The PDK used here is ASAP7 with modified .lib files: the timing, capacitance and power values were changed, while the .lef, .gds and wire RC files are unchanged. All results below are for the modified .lib, and differ from what the original PDK gives.

==> config.mk <==
export PLATFORM = asap7
export DESIGN_NAME = imem_fetch_arbiter
export DESIGN_NICKNAME = d
export VERILOG_FILES = /design/src/rtl/imem_arb_pkg.sv /design/src/rtl/imem_fetch_arbiter_rr.sv /design/src/rtl/imem_fetch_arbiter.sv
export SDC_FILE = /design/constraint.sdc
export NUM_CORES = 1
export LEC_CHECK = 0
export BUFFER_PORTS_ARGS = -buffer_cell BUFx2_ASAP7_75t_R
export CAP_MARGIN = 20
export CORE_MARGIN = 3
export CORE_UTILIZATION = 50
export CORNER = TC
export CTS_CLUSTER_SIZE = 30
export DETAILED_ROUTE_END_ITERATION = 8
export HOLD_SLACK_MARGIN = 2.0
export PLACE_DENSITY = 0.81
export RECOVER_POWER = 50
export SYNTH_ARGS = -nofsm -noshare
export SYNTH_HDL_FRONTEND = slang
export SYNTH_HIERARCHICAL = 1
export SYNTH_MINIMUM_KEEP_SIZE = 0
export SYNTH_SLANG_ARGS = --single-unit
export TC_NLDM_LIB_FILES = /design/modified/asap7sc7p5t_AO_RVT_TT_nldm_211120.lib /design/modified/asap7sc7p5t_INVBUF_RVT_TT_nldm_220122.lib /design/modified/asap7sc7p5t_OA_RVT_TT_nldm_211120.lib /design/modified/asap7sc7p5t_SIMPLE_RVT_TT_nldm_211120.lib /design/modified/asap7sc7p5t_SEQ_RVT_TT_nldm_220123.lib
==> constraint.sdc <==
# times in ps, capacitances in fF
create_clock -name clk -period 310 [get_ports clk]
set_input_delay 0 -clock clk [delete_from_list [all_inputs] [get_ports clk]]
set_output_delay 0 -clock clk [all_outputs]
set_load 2 [all_outputs]
==> src/rtl/imem_arb_pkg.sv <==
// Shared constants, types and helpers for the instruction-memory fetch arbiter.
//   NOP_INSTR  : sll $0,$0,0, returned on faulted fetches and held in rdata after reset
//   core_idx_t : index of one requesting core
//   is_fault   : misaligned or out-of-range byte address check
package imem_arb_pkg;

  localparam int unsigned N_CORES      = 2;
  localparam int unsigned FAULT_ADDR_W = 64;
  localparam logic [31:0] NOP_INSTR    = 32'h0000_0000;

  typedef logic [$clog2(N_CORES)-1:0] core_idx_t;

  // A fetch faults when it is not word aligned or falls past the last ROM word.
  function automatic logic is_fault(input logic [FAULT_ADDR_W-1:0] addr,
                                    input int unsigned             depth);
    logic [FAULT_ADDR_W-1:0] limit;
    limit = FAULT_ADDR_W'(depth) << 2;
    return (addr[1:0] != 2'b00) || (addr >= limit);
  endfunction

endpackage

==> src/rtl/imem_fetch_arbiter_rr.sv <==
// Two-way round-robin arbiter, purely combinational; the priority pointer lives in the parent.
//   req     : request per core
//   rr_ptr  : core that wins when both request
//   gnt     : one-hot grant (or zero when idle)
//   gnt_idx : index of the granted core (0 when idle)
module rr_arbiter2
  import imem_arb_pkg::*;
(
  input  logic [1:0] req,
  input  core_idx_t  rr_ptr,
  output logic [1:0] gnt,
  output core_idx_t  gnt_idx
);

  // Lone requester always wins; contention resolved by rr_ptr.
  always_comb begin
    gnt     = 2'b00;
    gnt_idx = '0;
    case (req)
      2'b01: begin
        gnt     = 2'b01;
        gnt_idx = core_idx_t'(0);
      end
      2'b10: begin
        gnt     = 2'b10;
        gnt_idx = core_idx_t'(1);
      end
      2'b11: begin
        if (rr_ptr == core_idx_t'(1)) begin
          gnt     = 2'b10;
          gnt_idx = core_idx_t'(1);
        end else begin
          gnt     = 2'b01;
          gnt_idx = core_idx_t'(0);
        end
      end
      default: begin
        gnt     = 2'b00;
        gnt_idx = '0;
      end
    endcase
  end

endmodule

==> src/rtl/imem_fetch_arbiter.sv <==
// Shares one combinational instruction ROM between two cores, one fetch per cycle.
//   clk, rst_n : clock, asynchronous active-low reset
//   req, addr  : per-core fetch request and byte address (slice i*ADDR_W)
//   stall      : comb, core requested but lost arbitration; it must hold its PC
//   rvalid     : reg, response for core i valid this cycle (one cycle after grant)
//   rdata, err : reg, fetched word (NOP on fault) and fault flag, held between responses
//   rom_addr   : comb, byte address of the granted fetch (0 when idle)
//   rom_rd     : comb, ROM read data for rom_addr
//   gnt_cnt    : reg, saturating grant count per core (slice i*CNT_W)
module imem_fetch_arbiter #(
  parameter int unsigned N_CORES   = 2,
  parameter int unsigned ADDR_W    = 32,
  parameter int unsigned DATA_W    = 32,
  parameter int unsigned ROM_DEPTH = 16,
  parameter int unsigned CNT_W     = 16
) (
  input  logic                        clk,
  input  logic                        rst_n,
  input  logic [N_CORES-1:0]          req,
  input  logic [N_CORES*ADDR_W-1:0]   addr,
  output logic [N_CORES-1:0]          stall,
  output logic [N_CORES-1:0]          rvalid,
  output logic [N_CORES*DATA_W-1:0]   rdata,
  output logic [N_CORES-1:0]          err,
  output logic [ADDR_W-1:0]           rom_addr,
  input  logic [DATA_W-1:0]           rom_rd,
  output logic [N_CORES*CNT_W-1:0]    gnt_cnt
);

  import imem_arb_pkg::*;

  localparam logic [DATA_W-1:0] NOP_W   = DATA_W'(NOP_INSTR);
  localparam logic [CNT_W-1:0]  CNT_MAX = '1;

  logic [1:0]          gnt;
  core_idx_t           gnt_idx;
  core_idx_t           rr_ptr;
  logic                gnt_any;
  logic                fault;
  logic [ADDR_W-1:0]   sel_addr;

  rr_arbiter2 u_arb (
    .req     (req[1:0]),
    .rr_ptr  (rr_ptr),
    .gnt     (gnt),
    .gnt_idx (gnt_idx)
  );

  // Route the winner's address to the ROM and classify it.
  // The ROM itself only decodes the low word-index bits; the range check here
  // guarantees those bits are meaningful whenever the data is used.
  always_comb begin
    gnt_any  = |gnt;
    sel_addr = (gnt_idx == core_idx_t'(1)) ? addr[ADDR_W +: ADDR_W] : addr[0 +: ADDR_W];
    rom_addr = gnt_any ? sel_addr : '0;
    fault    = is_fault(FAULT_ADDR_W'(sel_addr), ROM_DEPTH);
    stall    = req & ~gnt;
  end

  // Pointer, response registers and grant counters.
  always_ff @(posedge clk or negedge rst_n) begin
    if (!rst_n) begin
      rr_ptr  <= '0;
      rvalid  <= '0;
      err     <= '0;
      rdata   <= {N_CORES{NOP_W}};
      gnt_cnt <= '0;
    end else begin
      rvalid <= gnt;
      // Loser of this grant gets priority at the next contention.
      if (gnt_any) begin
        rr_ptr <= ~gnt_idx;
      end
      for (int i = 0; i < N_CORES; i++) begin
        if (gnt[i]) begin
          rdata[i*DATA_W +: DATA_W] <= fault ? NOP_W : rom_rd;
          err[i]                    <= fault;
          if (gnt_cnt[i*CNT_W +: CNT_W] != CNT_MAX) begin
            gnt_cnt[i*CNT_W +: CNT_W] <= gnt_cnt[i*CNT_W +: CNT_W] + CNT_W'(1);
          end
        end
      end
    end
  end

endmodule
==> asap7_excerpts/config.mk <==
# Some lines of asap7/config.mk
# The design's config.mk overrides what is set with ?=.
export DONT_USE_CELLS          = *x1p*_ASAP7* *xp*_ASAP7*
export DONT_USE_CELLS          += SDF* ICG*
export IO_PLACER_H             ?= M4
export IO_PLACER_V             ?= M5
export MIN_ROUTING_LAYER       ?= M2
export MIN_CLK_ROUTING_LAYER   ?= M4
export MAX_ROUTING_LAYER       ?= M7
==> asap7_excerpts/tech.lef <==
# Some lines of asap7/lef/asap7_tech_1x_201209.lef
LAYER M2
  TYPE ROUTING ;
  DIRECTION HORIZONTAL ;
  WIDTH 0.018 ;
  PITCH 0.045 0.036 ;
END M2
LAYER M3
  TYPE ROUTING ;
  DIRECTION VERTICAL ;
  PITCH 0.036 ;
  WIDTH 0.018 ;
END M3
LAYER M4
  TYPE ROUTING ;
  DIRECTION HORIZONTAL ;
  PITCH 0.048 ;
  WIDTH 0.024 ;
END M4
LAYER M5
  TYPE ROUTING ;
  DIRECTION VERTICAL ;
  PITCH 0.048 ;
  WIDTH 0.024 ;
END M5
LAYER M6
  TYPE ROUTING ;
  DIRECTION HORIZONTAL ;
  PITCH 0.064 ;
  WIDTH 0.032 ;
END M6
LAYER M7
  TYPE ROUTING ;
  DIRECTION VERTICAL ;
  PITCH 0.064 ;
  WIDTH 0.032 ;
  TYPE ROUTING ;
  DIRECTION VERTICAL ;
END M7
# Some lines of asap7/lef/asap7sc7p5t_28_R_1x_220121a.lef
SITE asap7sc7p5t
  CLASS CORE ;
  SIZE 0.054 BY 0.270 ;
END asap7sc7p5t
==> asap7_excerpts/setRC.tcl <==
# Some lines of asap7/setRC.tcl
# kohm/um and fF/um, for estimates until the routed wires are extracted.
set_layer_rc -layer M2 -resistance 4.62311E-02 -capacitance 1.84542E-01
set_layer_rc -layer M3 -resistance 3.63251E-02 -capacitance 1.53955E-01
set_layer_rc -layer M4 -resistance 2.03083E-02 -capacitance 1.89434E-01
set_layer_rc -layer M5 -resistance 1.93005E-02 -capacitance 1.71593E-01
set_layer_rc -layer M6 -resistance 1.18619E-02 -capacitance 1.76146E-01
set_layer_rc -layer M7 -resistance 1.25311E-02 -capacitance 1.47030E-01
set_wire_rc -signal -resistance 3.23151E-02 -capacitance 1.73323E-01
set_wire_rc -clock -resistance 5.13971E-02 -capacitance 1.44549E-01
==> asap7_excerpts/modified/cells.lib <==
/* modified .lib (not the original values) */
/* An excerpt, not the whole library; the values are the modified ones that the flow read. It holds,
   for a selection of cell families, the type with the most instances after synthesis of the first
   run. Some cells of the worst setup path after layout of the first run are included. Some of that
   path's arcs have their delay table, with only the index points near the path's slews and loads.
   The other tables are samples, cut to their first index points. Units and nominal conditions, the
   same in each file, are given once. Everything else is left out. */
/* /design/modified/asap7sc7p5t_AO_RVT_TT_nldm_211120.lib (modified) */
library (asap7sc7p5t_AO_RVT_TT_nldm_211120) {
  delay_model : table_lookup;
  capacitive_load_unit (1,ff);
  leakage_power_unit : "1pW";
  time_unit : "1ps";
  voltage_unit : "1V";
  input_threshold_pct_fall : 50;
  input_threshold_pct_rise : 50;
  nom_voltage : 0.7;
  output_threshold_pct_fall : 50;
  output_threshold_pct_rise : 50;
  slew_lower_threshold_pct_fall : 10;
  slew_lower_threshold_pct_rise : 10;
  slew_upper_threshold_pct_fall : 90;
  slew_upper_threshold_pct_rise : 90;
  lu_table_template (delay_template_7x7_x1) {
    variable_1 : input_net_transition;
    variable_2 : total_output_net_capacitance;
  }
  power_lut_template (power_template_7x7_x1) {
    variable_1 : input_transition_time;
    variable_2 : total_output_net_capacitance;
  }
  cell (AO21x1_ASAP7_75t_R) {
    area : 0.08748;
    leakage_power () {
      value : 104.346;
    }
    pin (Y) {
      direction : output;
      function : "(A1 * A2) + (B)";
      timing () {
        related_pin : "A1";
        timing_sense : positive_unate;
        timing_type : combinational;
        cell_rise (delay_template_7x7_x1) {
          index_1 ("5, 10, 20");
          index_2 ("0.72, 1.44, 2.88");
          values ( \
            "12.6214, 15.0986, 19.6001", \
            "13.46, 15.9361, 20.4334", \
            "15.0005, 17.4792, 21.9856" \
          );
        }
      }
      internal_power () {
        related_pin : "B";
        when : "(!A1 * !A2)";
        rise_power (power_template_7x7_x1) {
          index_1 ("5, 10");
          index_2 ("0.72, 1.44, 2.88");
          values ( \
            "0.116233, 0.120895, 0.124712", \
            "0.111449, 0.115848, 0.119805" \
          );
        }
      }
    }
    pin (A1) {
      direction : input;
      capacitance : 0.45038;
    }
    pin (A2) {
      direction : input;
      capacitance : 0.461716;
    }
    pin (B) {
      direction : input;
      capacitance : 0.462297;
    }
  }
}
/* /design/modified/asap7sc7p5t_INVBUF_RVT_TT_nldm_220122.lib (modified) */
library (asap7sc7p5t_INVBUF_RVT_TT_nldm_211120) {
  lu_table_template (delay_template_7x7_x1) {
    variable_1 : input_net_transition;
    variable_2 : total_output_net_capacitance;
  }
  cell (BUFx2_ASAP7_75t_R) {
    area : 0.0729;
    leakage_power () {
      value : 137.79;
    }
    pin (Y) {
      direction : output;
      function : "A";
      timing () {
        related_pin : "A";
        timing_sense : positive_unate;
        timing_type : combinational;
        cell_rise (delay_template_7x7_x1) {
          index_1 ("5, 10");
          index_2 ("1.44, 2.88, 5.76, 11.52");
          values ( \
            "11.3118, 13.5265, 17.5174, 25.1578", \
            "12.4992, 14.6674, 18.7314, 26.3263" \
          );
        }
      }
    }
    pin (A) {
      direction : input;
      capacitance : 0.630449;
    }
  }
  cell (BUFx3_ASAP7_75t_R) {
    area : 0.08748;
    pin (Y) {
      direction : output;
      function : "A";
      timing () {
        related_pin : "A";
        timing_sense : positive_unate;
        timing_type : combinational;
        cell_rise (delay_template_7x7_x1) {
          index_1 ("20, 40");
          index_2 ("23.04, 46.08, 92.16");
          values ( \
            "33.0847, 53.2427, 93.4685", \
            "36.6819, 56.7436, 96.9896" \
          );
        }
      }
    }
    pin (A) {
      direction : input;
      capacitance : 0.742916;
    }
  }
  cell (INVx1_ASAP7_75t_R) {
    area : 0.04374;
    leakage_power () {
      value : 34.788;
    }
    pin (Y) {
      direction : output;
      function : "!A";
      timing () {
        related_pin : "A";
        timing_sense : negative_unate;
        timing_type : combinational;
        cell_rise (delay_template_7x7_x1) {
          index_1 ("5, 10, 20");
          index_2 ("1.44, 2.88");
          values ( \
            "7.47935, 11.8374", \
            "8.82808, 13.1578", \
            "11.6041, 16.0851" \
          );
        }
      }
    }
    pin (A) {
      direction : input;
      capacitance : 0.638526;
    }
  }
}
/* /design/modified/asap7sc7p5t_OA_RVT_TT_nldm_211120.lib (modified) */
library (asap7sc7p5t_OA_RVT_TT_nldm_211120) {
  lu_table_template (delay_template_7x7_x1) {
    variable_1 : input_net_transition;
    variable_2 : total_output_net_capacitance;
  }
  cell (OA21x2_ASAP7_75t_R) {
    area : 0.10206;
    leakage_power () {
      value : 112.028;
    }
    pin (Y) {
      direction : output;
      function : "(A1 * B) + (A2 * B)";
      timing () {
        related_pin : "A1";
        timing_sense : positive_unate;
        timing_type : combinational;
        cell_rise (delay_template_7x7_x1) {
          index_1 ("5, 10, 20");
          index_2 ("2.88, 5.76, 11.52");
          values ( \
            "19.0288, 23.944, 33.0238", \
            "20.1947, 25.1038, 34.1906", \
            "22.6937, 27.6114, 36.6792" \
          );
        }
      }
    }
    pin (A1) {
      direction : input;
      capacitance : 0.454841;
    }
    pin (A2) {
      direction : input;
      capacitance : 0.479611;
    }
    pin (B) {
      direction : input;
      capacitance : 0.469576;
    }
  }
}
/* /design/modified/asap7sc7p5t_SIMPLE_RVT_TT_nldm_211120.lib (modified) */
library (asap7sc7p5t_SIMPLE_RVT_TT_nldm_211120) {
  lu_table_template (delay_template_7x7_x1) {
    variable_1 : input_net_transition;
    variable_2 : total_output_net_capacitance;
  }
  power_lut_template (power_template_7x7_x1) {
    variable_1 : input_transition_time;
    variable_2 : total_output_net_capacitance;
  }
  cell (AND2x2_ASAP7_75t_R) {
    area : 0.08748;
    leakage_power () {
      value : 164.765;
    }
    pin (Y) {
      direction : output;
      function : "(A * B)";
      timing () {
        related_pin : "A";
        timing_sense : positive_unate;
        timing_type : combinational;
        cell_rise (delay_template_7x7_x1) {
          index_1 ("80, 160");
          index_2 ("1.44, 2.88");
          values ( \
            "16.9079, 18.8933", \
            "20.706, 22.7798" \
          );
        }
      }
      internal_power () {
        related_pin : "B";
        rise_power (power_template_7x7_x1) {
          index_1 ("5, 10, 20");
          index_2 ("1.44, 2.88");
          values ( \
            "0.232879, 0.243422", \
            "0.228381, 0.238808", \
            "0.220279, 0.22633" \
          );
        }
      }
    }
    pin (A) {
      direction : input;
      capacitance : 0.386661;
    }
    pin (B) {
      direction : input;
      capacitance : 0.421058;
    }
  }
  cell (NAND2x1_ASAP7_75t_R) {
    area : 0.08748;
    leakage_power () {
      value : 56.566;
    }
    pin (Y) {
      direction : output;
      function : "(!A) + (!B)";
      timing () {
        related_pin : "A";
        timing_sense : negative_unate;
        timing_type : combinational;
        cell_rise (delay_template_7x7_x1) {
          index_1 ("5, 10");
          index_2 ("0.72, 1.44");
          values ( \
            "5.91495, 7.60454", \
            "6.89272, 8.63778" \
          );
        }
      }
    }
    pin (A) {
      direction : input;
      capacitance : 0.841656;
    }
    pin (B) {
      direction : input;
      capacitance : 0.841781;
    }
  }
  cell (NOR2x1_ASAP7_75t_R) {
    area : 0.08748;
    leakage_power () {
      value : 100.117;
    }
    pin (Y) {
      direction : output;
      function : "(!A * !B)";
      timing () {
        related_pin : "A";
        timing_sense : negative_unate;
        timing_type : combinational;
        cell_rise (delay_template_7x7_x1) {
          index_1 ("5, 10, 20");
          index_2 ("0.72, 1.44, 2.88");
          values ( \
            "8.64141, 11.2537, 16.3999", \
            "10.0414, 12.6743, 17.8473", \
            "12.2642, 15.1939, 20.3946" \
          );
        }
      }
    }
    pin (A) {
      direction : input;
      capacitance : 0.781061;
    }
    pin (B) {
      direction : input;
      capacitance : 0.7934;
    }
  }
  cell (OR2x2_ASAP7_75t_R) {
    area : 0.08748;
    pin (Y) {
      direction : output;
      function : "(A) + (B)";
      timing () {
        related_pin : "B";
        timing_sense : positive_unate;
        timing_type : combinational;
        cell_rise (delay_template_7x7_x1) {
          index_1 ("80, 160");
          index_2 ("5.76, 11.52, 23.04");
          values ( \
            "40.8421, 51.1808, 71.5428", \
            "50.4159, 60.773, 81.1762" \
          );
        }
      }
    }
    pin (A) {
      direction : input;
      capacitance : 0.471247;
    }
    pin (B) {
      direction : input;
      capacitance : 0.484311;
    }
  }
  cell (OR3x1_ASAP7_75t_R) {
    area : 0.08748;
    leakage_power () {
      value : 81.0049;
    }
    pin (Y) {
      direction : output;
      function : "(A) + (B) + (C)";
    }
    pin (A) {
      direction : input;
      capacitance : 0.550103;
    }
    pin (B) {
      direction : input;
      capacitance : 0.514348;
    }
    pin (C) {
      direction : input;
      capacitance : 0.514614;
    }
  }
  cell (TIEHIx1_ASAP7_75t_R) {
    area : 0.04374;
    leakage_power () {
      value : 1.0522;
    }
    pin (H) {
      direction : output;
      function : "1";
    }
  }
  cell (XNOR2x2_ASAP7_75t_R) {
    area : 0.16038;
    leakage_power () {
      value : 269.652;
    }
    pin (Y) {
      direction : output;
      function : "(A * B) + (!A * !B)";
      timing () {
        related_pin : "A";
        timing_sense : positive_unate;
        timing_type : combinational;
        when : "B";
        cell_rise (delay_template_7x7_x1) {
          index_1 ("5, 10, 20");
          index_2 ("1.44, 2.88, 5.76");
          values ( \
            "16.3112, 19.0639, 23.7913", \
            "17.1712, 19.9236, 24.6519", \
            "18.8458, 21.589, 26.2997" \
          );
        }
      }
    }
    pin (A) {
      direction : input;
      capacitance : 0.748944;
    }
    pin (B) {
      direction : input;
      capacitance : 0.724068;
    }
  }
}
/* /design/modified/asap7sc7p5t_SEQ_RVT_TT_nldm_220123.lib (modified) */
library (asap7sc7p5t_SEQ_RVT_TT_nldm_220123) {
  lu_table_template (delay_template_7x7) {
    variable_1 : input_net_transition;
    variable_2 : total_output_net_capacitance;
  }
  power_lut_template (passive_power_template_7x1) {
    variable_1 : input_transition_time;
  }
  cell (DFFASRHQNx1_ASAP7_75t_R) {
    area : 0.37908;
    leakage_power () {
      value : 302.983;
    }
    pin (QN) {
      direction : output;
      function : "IQN";
      timing () {
        related_pin : "CLK";
        timing_sense : non_unate;
        timing_type : rising_edge;
        cell_fall (delay_template_7x7) {
          index_1 ("5, 10, 20, 40");
          index_2 ("0.72, 1.44");
          values ( \
            "48.131, 53.4824", \
            "49.7056, 55.0693", \
            "52.7944, 58.1595", \
            "57.9997, 63.3713" \
          );
        }
      }
    }
    pin (CLK) {
      direction : input;
      capacitance : 0.388835;
      internal_power () {
        when : "(!D * !RESETN * !SETN * !QN)";
        rise_power (passive_power_template_7x1) {
          index_1 ("5, 10, 20");
          values ( \
            "0.37916, 0.375033, 0.368104" \
          );
        }
      }
    }
    pin (D) {
      direction : input;
      capacitance : 0.47181;
    }
    pin (RESETN) {
      direction : input;
      capacitance : 0.621424;
    }
    pin (SETN) {
      direction : input;
      capacitance : 0.906738;
    }
    ff (IQN,IQNN) {
      clear : "!SETN";
      clocked_on : "CLK";
      next_state : "!D";
      preset : "!RESETN";
    }
  }
}
# results with the modified .lib
# Use of the excerpt's cells after synthesis of the first run
[synth_cell_usage] cell_type="INVx1" n=105 total_area_um2=4.593
[synth_cell_usage] cell_type="DFFASRHQNx1" n=101 total_area_um2=38.287
[synth_cell_usage] cell_type="AO21x1" n=99 total_area_um2=8.661
[synth_cell_usage] cell_type="AND2x2" n=74 total_area_um2=6.474
[synth_cell_usage] cell_type="NOR2x1" n=70 total_area_um2=6.124
[synth_cell_usage] cell_type="BUFx2" n=37 total_area_um2=2.697
[synth_cell_usage] cell_type="OR3x1" n=20 total_area_um2=1.750
[synth_cell_usage] cell_type="XNOR2x2" n=12 total_area_um2=1.925
[synth_cell_usage] cell_type="OA21x2" n=11 total_area_um2=1.123
[synth_cell_usage] cell_type="NAND2x1" n=10 total_area_um2=0.875
[synth_cell_usage] cell_type="OR2x2" n=6 total_area_um2=0.525
[synth_cell_usage] cell_type="TIEHIx1" n=1 total_area_um2=0.044
[synth_cell_usage] cell_type="types not in the excerpt (11)" n=80 total_area_um2=8.763
[synth_cell_usage] cell_type="all cells" n=626 total_area_um2=81.838

# Cell delays on the worst setup path of the routed design of the first run
# Extracted parasitics: loads include the wires, and delays are computed at the effective capacitance, not at the whole load.
[layout_launch] path_type="register to output" launch_clock_arrival_ps=42.3
[layout_path_arcs] cell_type="DFFASRHQNx1" pins="CLK to QN" edge_in_out="rise to fall" input_wire_delay_ps=0.0 input_slew_ps=17.8 fanout=1 load_cap_fF=0.65 cell_delay_ps=51.6
[layout_path_arcs] cell_type="INVx1" pins="A to Y" edge_in_out="fall to rise" input_wire_delay_ps=0.0 input_slew_ps=18.5 fanout=3 load_cap_fF=2.05 cell_delay_ps=13.0
[layout_path_arcs] cell_type="OA21x2" pins="A1 to Y" edge_in_out="rise to rise" input_wire_delay_ps=0.2 input_slew_ps=17.3 fanout=12 load_cap_fF=8.65 cell_delay_ps=30.7
[layout_path_arcs] cell_type="BUFx3" pins="A to Y" edge_in_out="rise to rise" input_wire_delay_ps=0.7 input_slew_ps=35.2 fanout=64 load_cap_fF=49.22 cell_delay_ps=43.0
[layout_path_arcs] cell_type="OR2x2" pins="B to Y" edge_in_out="rise to rise" input_wire_delay_ps=2.0 input_slew_ps=112.0 fanout=34 load_cap_fF=18.46 cell_delay_ps=65.8
[layout_path_arcs] cell_type="AND2x2" pins="A to Y" edge_in_out="rise to rise" input_wire_delay_ps=3.8 input_slew_ps=81.8 fanout=1 load_cap_fF=0.69 cell_delay_ps=15.9
[layout_path_arcs] cell_type="BUFx2" pins="A to Y" edge_in_out="rise to rise" input_wire_delay_ps=0.0 input_slew_ps=5.4 fanout=1 load_cap_fF=3.24 cell_delay_ps=13.9
[layout_path_end] t_arrival_ps=283.6 required_time_ps=310.0 setup_slack_ps=26.4

# results with the modified .lib
==> results of run 1 <==
[power by group]
part / leakage, nW / switching (mW) / internal, mW / total, mW
registers: 16.5 / 0.0326 / 0.427 / 0.460
clock network: 2.05 / 0.119 / 0.118 / 0.237
logic: 69.6 / 0.154 / 0.208 / 0.362
[state kept, by name (all words and copies together), names as in the netlist]
signal and cells:
rvalid 2, gnt_cnt 32, err 2, rr_ptr 1, rdata 64
[worst paths after layout]
kind                        startpoint           end  slack [ps]  cells past startpoint
setup / recovery                rr_ptr  rom_addr[16]          26                      6
hold / removal              rom_rd[30]     rdata[30]           5                      6
setup reg to reg                rr_ptr     rdata[29]          32                      9
hold reg to reg            gnt_cnt[31]   gnt_cnt[31]          48                      1
max in group asynchronous        rst_n     rdata[15]         233                      7
min in group asynchronous        rst_n   gnt_cnt[24]          16                      6
[stage by stage]
stage	cell area, um^2	utilization	instances	setup slack (ps)	hold slack, ps
after floorplan	86.2	-	726	63.8	-19.5
after global placement	104	0.658	1024	32.7	18.3
after detailed placement	104	0.658	1024	30.2	19.5
after CTS	114	0.717	1144	16.8	4.10
after global routing	113	0.717	1144	12.8	2.52
final	113	0.717	1144	26.4	5.38
[critical path, cell delays in order, from the launching register on]
cell and delay (ps):
DFFASRHQNx1 52, INVx1 13, OA21x2 31, BUFx3 43
OR2x2 66, AND2x2 16, BUFx2 14
[what timing repair did]
action	CTS	global route
setup buffers	0	0
hold endpoints to repair	108	0
resized for setup	0	1
hold buffers	104	0
endpoints found under the setup margin	0	22
[layout by cell type, fill, tap and decap left out, drive strengths merged]
| cell type | netlist | layout |
|---|---|---|
| OA21 | 11 | 11 |
| OAI21 | 9 | 9 |
| DFFASRHQN | 101 | 101 |
| INV | 106 | 110 |
| AND4 | 33 | 33 |
| NOR3 | 1 | 1 |
| AOI21 | 5 | 5 |
| NAND2 | 10 | 10 |
| AND3 | 1 | 1 |
| OR4 | 13 | 13 |
| OA211 | 1 | 1 |
| OR3 | 20 | 20 |
| OR2 | 6 | 6 |
| NOR2 | 70 | 70 |
| AO21 | 99 | 99 |
| OR5 | 13 | 13 |
| XNOR2 | 14 | 14 |
| BUF | 37 | 359 |
| TIEHI | 1 | 101 |
| AND2 | 74 | 74 |
| AOI22 | 1 | 1 |
[layout make-up]
cell class,count,area [um^2],area share
clock inverters,4,0.350,0.00308
repair buffers,347,25.5,0.225
multi-input cells,381,36.2,0.319
clock buffers,12,1.40,0.0123
tie cells,101,4.42,0.0389
well taps,92,2.68,0.0236
flip-flops and latches,101,38.3,0.337
inverters,106,4.67,0.0411
[metal layers]
metal | up-vias | part of all wire
M1 | 2757 | -
M2 | 3744 | 0.28
M3 | 573 | 0.43
M4 | 116 | 0.23
M5 | 2 | 0.053
M6 | 0 | 0.0012
M7 | - | 0
[cells by family after synthesis]
logic type             Yosys count  share of synthesized area
flip-flops                     101                      0.468
buffers and inverters          143                     0.0898
AND/OR/NAND/NOR                241                      0.271
XOR/XNOR                        14                     0.0278
AO/OA/AOI/OAI                  126                      0.143
other                            1                   0.000534
==> flow_summary.yaml, run 1 <==
power_and_ir_drop:
  ir_worst_vdd_v: 0.00297
  leakagePower_nw: 88.2
  power_density_nw_per_um2: 9340
  p_total_mw: 1.06
synthesis:
  synth_most_common_cell: "INVx1"
  synth.cell_area_um2: 81.8
  synthCells: 626
  synth_top_area_share: 0.468
  synth_warnings: 33
  synth_top_cell_by_area: "DFFASRHQNx1"
  postSynthAreaPerCell_um2: 0.131
  synth_common_cells: "105 x INVx1, 101 x DFFASRHQNx1, 99 x AO21x1, 74 x AND2x2, 70 x NOR2x1"
  synth-seq-cells: 101
  async_reset_ff_frac: 1.00
  yosysUniqueCellTypes: 23
  yosysSeqAreaShare: 0.468
  synthFlopType: "DFFASRHQNx1"
  synth_area_leaders: "DFFASRHQNx1 47%, AO21x1 11%, AND2x2 7.9%, NOR2x1 7.5%, INVx1 5.6%"
global_route:
  top_usage_layer: "M3"
  grt_max_degree: 70
  grt_use_m2: 0.148
  grt_overflow: 0
  grtUsagem3: 0.158
  grt_first_pass_wirelength_um: 3700
  use_m4: 0.0817
  grt_pass1_vias: 6698
  grt_use_total: 0.0839
hold_path:
  hold_path.class: "input pin to flop"
timing:
  period_share: 0.915
  hold_viol: 0
  tightestPinTransition_ps: 156
  finClkSkew_ps: 3.16
  max_freq_mhz: 3530
  fin_setup_tns_ps: 0
  relSlewSlack: 0.513
  period_minus_slack_ps: 284
  slew_viol_final: 0
  rsz0062_at_grt: "false"
  finalSetupViolCount: 0
routing:
  drt_wl_total_um: 2510
  wl_m4_um: 582
  post_drt_via_cell_ratio: 6.29
  routed-wl-m3_um: 1090
  drt_iter0_drc: 204
  drtPass1Iterations: 4
  drc_errors: 0
  final_antenna_net_count: 0
  vias: 7192
  detail_route.wl_per_cell_um: 2.20
  m2Wirelength_um: 704
cts:
  htreeDepth: 3
  clk_latency_ps: 42
  cts_sinks: 101
  cts_buffers: 9
  cts_root_buffer: "BUFx4"
  clkTransAtPathRegs_ps: 19
  cts_tree: "done"
  cts_buffer_depth: 2
floorplan:
  die_y_um: 18.8
  rows: 46
  dieArea_um2: 353
  core_area_um2: 158
  die_w_um: 18.8
  start_util: 0.517
  ios: 234
setup_path:
  worstPathArrival_ps: 284
  critPathMaxFanout: 64
  cp-start-kind: "flop"
  path_class: "flop to primary output"
  crit_path_end_kind: "primary output"
  worst_ep_required_time_ps: 310
layout:
  fin_nets: 1147
  syn_to_final_growth_pct: 38.6
  antenna_cells: 0
  drive_above_1_share: 0.446
  n_fill_cell: 863
place:
  dp_hpwl_um: 1930
  gp_congestion: 0.587
  port_buffers: 233
flow_run:
  max-cap-violations: 0
run_status:
  run_status: "complete, no violations"
Power figures use the tool's default switching activity.
==> inputs of run 2 (changes only) <==
--- a/config.mk
+++ b/config.mk
@@ -10,6 +10,7 @@
 export CORE_MARGIN = 3
 export CORE_UTILIZATION = 50
 export CORNER = TC
+export CTS_BUF_LIST = BUFx4_ASAP7_75t_R BUFx8_ASAP7_75t_R
 export CTS_CLUSTER_SIZE = 30
 export DETAILED_ROUTE_END_ITERATION = 8
 export HOLD_SLACK_MARGIN = 2.0
# results with the modified .lib
==> run 2 against run 1 <==
  * Via count shrank 0.29%
  * Die area is the same
  * Total power is 2.5% lower
  * Wire length stayed put
  * Flip-flop and latch count stayed put
  * Worst hold slack better by 0.43 ps
  * Final area down 0.21%
  * Register-to-register slack about the same
  * Core utilization is 0.15 points lower
  * Combinational power barely moved
  * Sequential power is essentially flat
  * Global-route usage barely moved
  * Critical endpoint unchanged
  * Largest cell class unchanged
  * Largest power group unchanged
  * Highest routed layer unchanged
==> flow_summary.yaml, run 2 (same netlist as run 1, synthesis figures left out) <==
timing:
  slew_viol_final: 0
  period_minus_slack_ps: 284
  finalSetupViolCount: 0
  period_share: 0.917
  tightestPinTransition_ps: 157
  relSlewSlack: 0.511
  max_freq_mhz: 3520
  rsz0062_at_grt: "false"
  finClkSkew_ps: 3.35
  fin_setup_tns_ps: 0
  hold_viol: 0
global_route:
  grt_first_pass_wirelength_um: 3710
  grt_max_degree: 70
  grt_overflow: 0
  grt_use_total: 0.0843
  grt_pass1_vias: 6723
floorplan:
  rows: 46
  die_w_um: 18.8
  ios: 234
  core_area_um2: 158
  dieArea_um2: 353
  start_util: 0.517
  die_y_um: 18.8
setup_path:
  cp-start-kind: "flop"
  rrSetupSlack_ps: 31
  crit_chain: "INVx1 > OA21x2 > BUFx3 > OR2x2 > AND2x2 > BUFx2"
  worstPathArrival_ps: 284
  endpoint: "rom_addr[16]"
  path_class: "flop to primary output"
  r2r-start: "rr_ptr"
  path_buf_inv: 3
  critPathSlowestCell: "OR2x2"
  slowest_delay_ps: 66
  crit_cells: 6
  crit_path_end_kind: "primary output"
  rr_endpoint: "rdata[29]"
  critPathTopFamily: "simple AND/OR/NAND/NOR gates"
  critPathMaxFanout: 64
  crit_start: "rr_ptr"
  worst_ep_required_time_ps: 310
  reg2reg_depth: 9
routing:
  post_drt_via_cell_ratio: 6.27
  drc_errors: 0
  detail_route.wl_per_cell_um: 2.20
  wl_m4_um: 568
  final_antenna_net_count: 0
  m2Wirelength_um: 718
  vias: 7171
  drt_iter0_drc: 225
  drt_wl_total_um: 2510
  routed-wl-m3_um: 1090
  highest_layer: "M6"
  drtPass1Iterations: 4
place:
  port_buffers: 233
  gp_congestion: 0.587
  dp_hpwl_um: 1930
cts:
  cts_buffers: 9
  cts_tree: "done"
  cts_buffer_depth: 2
  htreeDepth: 3
  cts_root_buffer: "BUFx4"
  clk_latency_ps: 43
  clkTransAtPathRegs_ps: 19
  cts_sinks: 101
layout:
  reg_top3: "rdata (64), gnt_cnt (32)"
  fin_nets: 1147
  layout_commonest_cell: "BUFx2"
  drive_above_1_share: 0.446
  n_fill_cell: 863
  syn_to_final_growth_pct: 38.3
  largest_register_ffs: 64
  top_register: "rdata"
  antenna_cells: 0
  layout_common_cells: "338 x BUFx2, 104 x INVx1, 101 x DFFASRHQNx1, 101 x TIEHIx1, 99 x AO21x1"
flow_run:
  max-cap-violations: 0
hold_path:
  hold_path.class: "input pin to flop"
  hold_depth: 6
power_and_ir_drop:
  p_total_mw: 1.03
  power_density_nw_per_um2: 9120
  leakagePower_nw: 87.7
  ir_worst_vdd_v: 0.00295
run_status:
  run_status: "complete, no violations"
-- run 2: changes by cell type in the layout (fill, tap and decap cells not counted), sizes merged --
| cell | change |
|---|---|
| INV | +2 |
| BUF | -2 |
-- run 2: final cells by class --
type / instances / area [um^2] / area share
Timing Repair Buffer: 347 / 25.5 / 0.225
Tap cell: 92 / 2.68 / 0.0237
Clock buffer: 10 / 1.02 / 0.00901
Sequential cell: 101 / 38.3 / 0.338
Multi-Input combinational cell: 381 / 36.2 / 0.319
Tie cell: 101 / 4.42 / 0.0390
Inverter: 106 / 4.67 / 0.0412
Clock inverter: 6 / 0.496 / 0.00438
-- run 2: layer usage --
layer	vias up	global-route usage
M7	-	0
M2	3772	0.148
M5	2	0.0289
M3	526	0.159
M4	114	0.0820
M6	0	0
M1	2757	-
-- run 2: worst reg2reg max path, delay by kind of cell, from the launching register on --
family	cells	stage delay [ps]
AND/OR/NAND/NOR	2	79
flip-flops	1	52
buffers and inverters	4	78
AO/OA/AOI/OAI	3	56
-- run 2: how the worst min path moves through the flow --
stage | start | endpoint
after global routing | rom_rd[30] | rdata[30]
after detailed placement | rst_n | gnt_cnt[24]
final | rom_rd[30] | rdata[30]
after floorplan | rst_n | err[0]
after global placement | rst_n | gnt_cnt[24]
after CTS | rom_rd[30] | rdata[30]
-- run 2: repair_timing --
action,in CTS,in global routing
gates resized for setup,0,1
endpoints found under the setup margin,0,22
hold endpoints to repair,108,0
setup buffers,0,0
hold buffers,104,0
-- run 2: power by group --
part | internal, mW | switching, mW | leakage (nW)
Sequential | 0.427 | 0.0326 | 16.5
Clock | 0.0908 | 0.120 | 1.59
Combinational | 0.208 | 0.154 | 69.6
Total | 0.726 | 0.307 | 87.7
-- run 2: stage by stage --
stage,area [um^2],setup WS (ps),utilization,hold slack [ps],cells
floorplan,86.2,63.8,-,-19.5,726
global placement,104,32.7,0.658,18.3,1024
detailed placement,104,30.2,0.658,19.5,1024
CTS,113,16.8,0.716,3.84,1144
global route,113,12.6,0.715,2.15,1144
finish,113,25.6,0.715,5.80,1144
==> inputs of run 3 (changes only) <==
--- a/config.mk
+++ b/config.mk
@@ -7,10 +7,11 @@
 export LEC_CHECK = 0
 export BUFFER_PORTS_ARGS = -buffer_cell BUFx2_ASAP7_75t_R
 export CAP_MARGIN = 20
+export CORE_ASPECT_RATIO = 0.5
 export CORE_MARGIN = 3
 export CORE_UTILIZATION = 50
 export CORNER = TC
-export CTS_BUF_LIST = BUFx4_ASAP7_75t_R BUFx8_ASAP7_75t_R
+export CTS_BUF_LIST = BUFx8_ASAP7_75t_R BUFx16f_ASAP7_75t_R
 export CTS_CLUSTER_SIZE = 30
 export DETAILED_ROUTE_END_ITERATION = 8
 export HOLD_SLACK_MARGIN = 2.0
# results with the modified .lib
==> run 3 against run 2 <==
  * Clock skew is 0.21 ps lower
  * Final cell count down 4.9%
  * Critical path type is now flop to flop
  * Die area is 2.6% higher
  * Via count decreased by 0.53%
  * First-iteration DRC count down 21%
  * Critical endpoint is now rdata[42]
==> flow_summary.yaml, run 3 (same netlist as run 1, synthesis figures left out) <==
setup_path:
  rr_endpoint: "rdata[42]"
  crit_start: "rr_ptr"
  path_class: "flop to flop"
  r2r-start: "rr_ptr"
  crit_path_end_kind: "flop"
  reg2reg_depth: 10
  rrSetupSlack_ps: 12
  endpoint: "rdata[42]"
  critPathMaxFanout: 39
  worstPathArrival_ps: 318
  worst_ep_required_time_ps: 330
  cp-start-kind: "flop"
timing:
  rsz0062_at_grt: "false"
  relSlewSlack: 0.475
  fin_setup_tns_ps: 0
  tightestPinTransition_ps: 168
  finClkSkew_ps: 3.15
  period_share: 0.961
  max_freq_mhz: 3360
  finalSetupViolCount: 0
  slew_viol_final: 0
  period_minus_slack_ps: 298
  finalWorstSetupSlack_ps: 12.1
  hold_viol: 0
place:
  place_area_um2: 103
  dp_hpwl_um: 1980
  dp.cells: 994
  dp_slack_ps: 31.1
  port_buffers: 233
  gp_congestion: 0.580
routing:
  detail_route.wl_per_cell_um: 2.35
  routed-wl-m3_um: 1170
  vias: 7133
  drt_iter0_drc: 178
  final_antenna_net_count: 0
  m2Wirelength_um: 668
  post_drt_via_cell_ratio: 6.56
  drtPass1Iterations: 4
  drt_wl_total_um: 2550
  drc_errors: 0
  wl_m4_um: 432
cts:
  cts_sinks: 101
  clk_latency_ps: 37
  cts_tree: "done"
  clkTransAtPathRegs_ps: 14
  cts_buffer_depth: 2
  hold_buffers: 75
  cts_setup_buffers: 0
  cts_resized: 0
  cts_root_buffer: "BUFx8"
  cts_buffers: 9
  htreeDepth: 3
power_and_ir_drop:
  ir_worst_vdd_v: 0.00460
  power_density_nw_per_um2: 10100
  leakagePower_nw: 85.5
run_status:
  run_status: "complete, no violations"
layout:
  drive_above_1_share: 0.429
  stdcell_count: 1088
  layout_commonest_cell: "BUFx2"
  n_fill_cell: 845
  largest_register_ffs: 64
  reg_top3: "rdata (64), gnt_cnt (32)"
  fin_nets: 1119
  syn_to_final_growth_pct: 36.2
  postLayoutCellArea_um2: 111
  antenna_cells: 0
  top_register: "rdata"
  layout_common_cells: "312 x BUFx2, 106 x INVx1, 101 x DFFASRHQNx1, 101 x TIEHIx1, 99 x AO21x1"
global_route:
  grt_first_pass_wirelength_um: 3770
  grt_overflow: 0
  grt_use_total: 0.0820
  grt_pass1_vias: 6804
  grt_max_degree: 74
floorplan:
  die_y_um: 15.0
  rows: 32
  core_area_um2: 156
  dieArea_um2: 362
  start_util: 0.525
  die_w_um: 24.1
  ios: 234
hold_path:
  hold_path.class: "input pin to flop"
flow_run:
  max-cap-violations: 0
## run 3: layer usage
metal | up-vias | global-route usage | share of wire
M3 | 565 | 0.159 | 0.46
M2 | 3684 | 0.133 | 0.26
M6 | 0 | 0.000818 | 0.00078
M5 | 2 | 0.0503 | 0.11
M1 | 2699 | - | -
M7 | - | 0 | 0
M4 | 183 | 0.0634 | 0.17
## run 3: worst min-delay path by stage
| stage | cells after the start | startpoint | endpoint | slack [ps] |
|---|---|---|---|---|
| 6_report | 5 | rom_rd[7] | rdata[7] | 3 |
| 5_1_grt | 5 | rom_rd[7] | rdata[7] | 2 |
| 4_1_cts | 5 | rom_rd[7] | rdata[7] | 2 |
| 3_5_place_dp | 3 | rom_rd[8] | rdata[40] | 21 |
| 3_3_place_gp | 3 | rom_rd[4] | rdata[4] | 21 |
| 2_1_floorplan | 0 | rst_n | err[0] | -19 |
## run 3: through the flow
stage | power (mW) | util | hold slack [ps]
finish | 1.13 | 0.715 | 2.90
detailed placement | 0.813 | 0.663 | 20.9
global route | 1.16 | 0.715 | 2.07
CTS | 1.13 | 0.714 | 2.00
global placement | 0.809 | 0.663 | 20.6
floorplan | 0.696 | - | -19.5
## run 3: where the power goes
group          internal (mW)  switching (mW)  leakage [nW]
clock                  0.174           0.132          3.09
sequential             0.429          0.0328          16.5
combinational          0.208           0.151          65.9
total                  0.811           0.316          85.5
## run 3: area by class of cell
class | instances | area [um^2] | area share
Clock inverter | 6 | 0.729 | 0.00654
Timing Repair Buffer | 319 | 23.5 | 0.211
Inverter | 106 | 4.65 | 0.0417
Clock buffer | 10 | 1.90 | 0.0170
Tap cell | 64 | 1.87 | 0.0167
Tie cell | 101 | 4.42 | 0.0396
Multi-Input combinational cell | 381 | 36.2 | 0.324
Sequential cell | 101 | 38.3 | 0.343
## run 3: critical path, cell delays in order (launching register included)
cell and delay (ps):
DFFASRHQNx1 51, INVx1 13, OA21x2 36, INVx1 11
BUFx3 23, OR5x1 44, AOI22x1 12, BUFx3 25
AND4x1 20, BUFx2 12, AO21x1 14
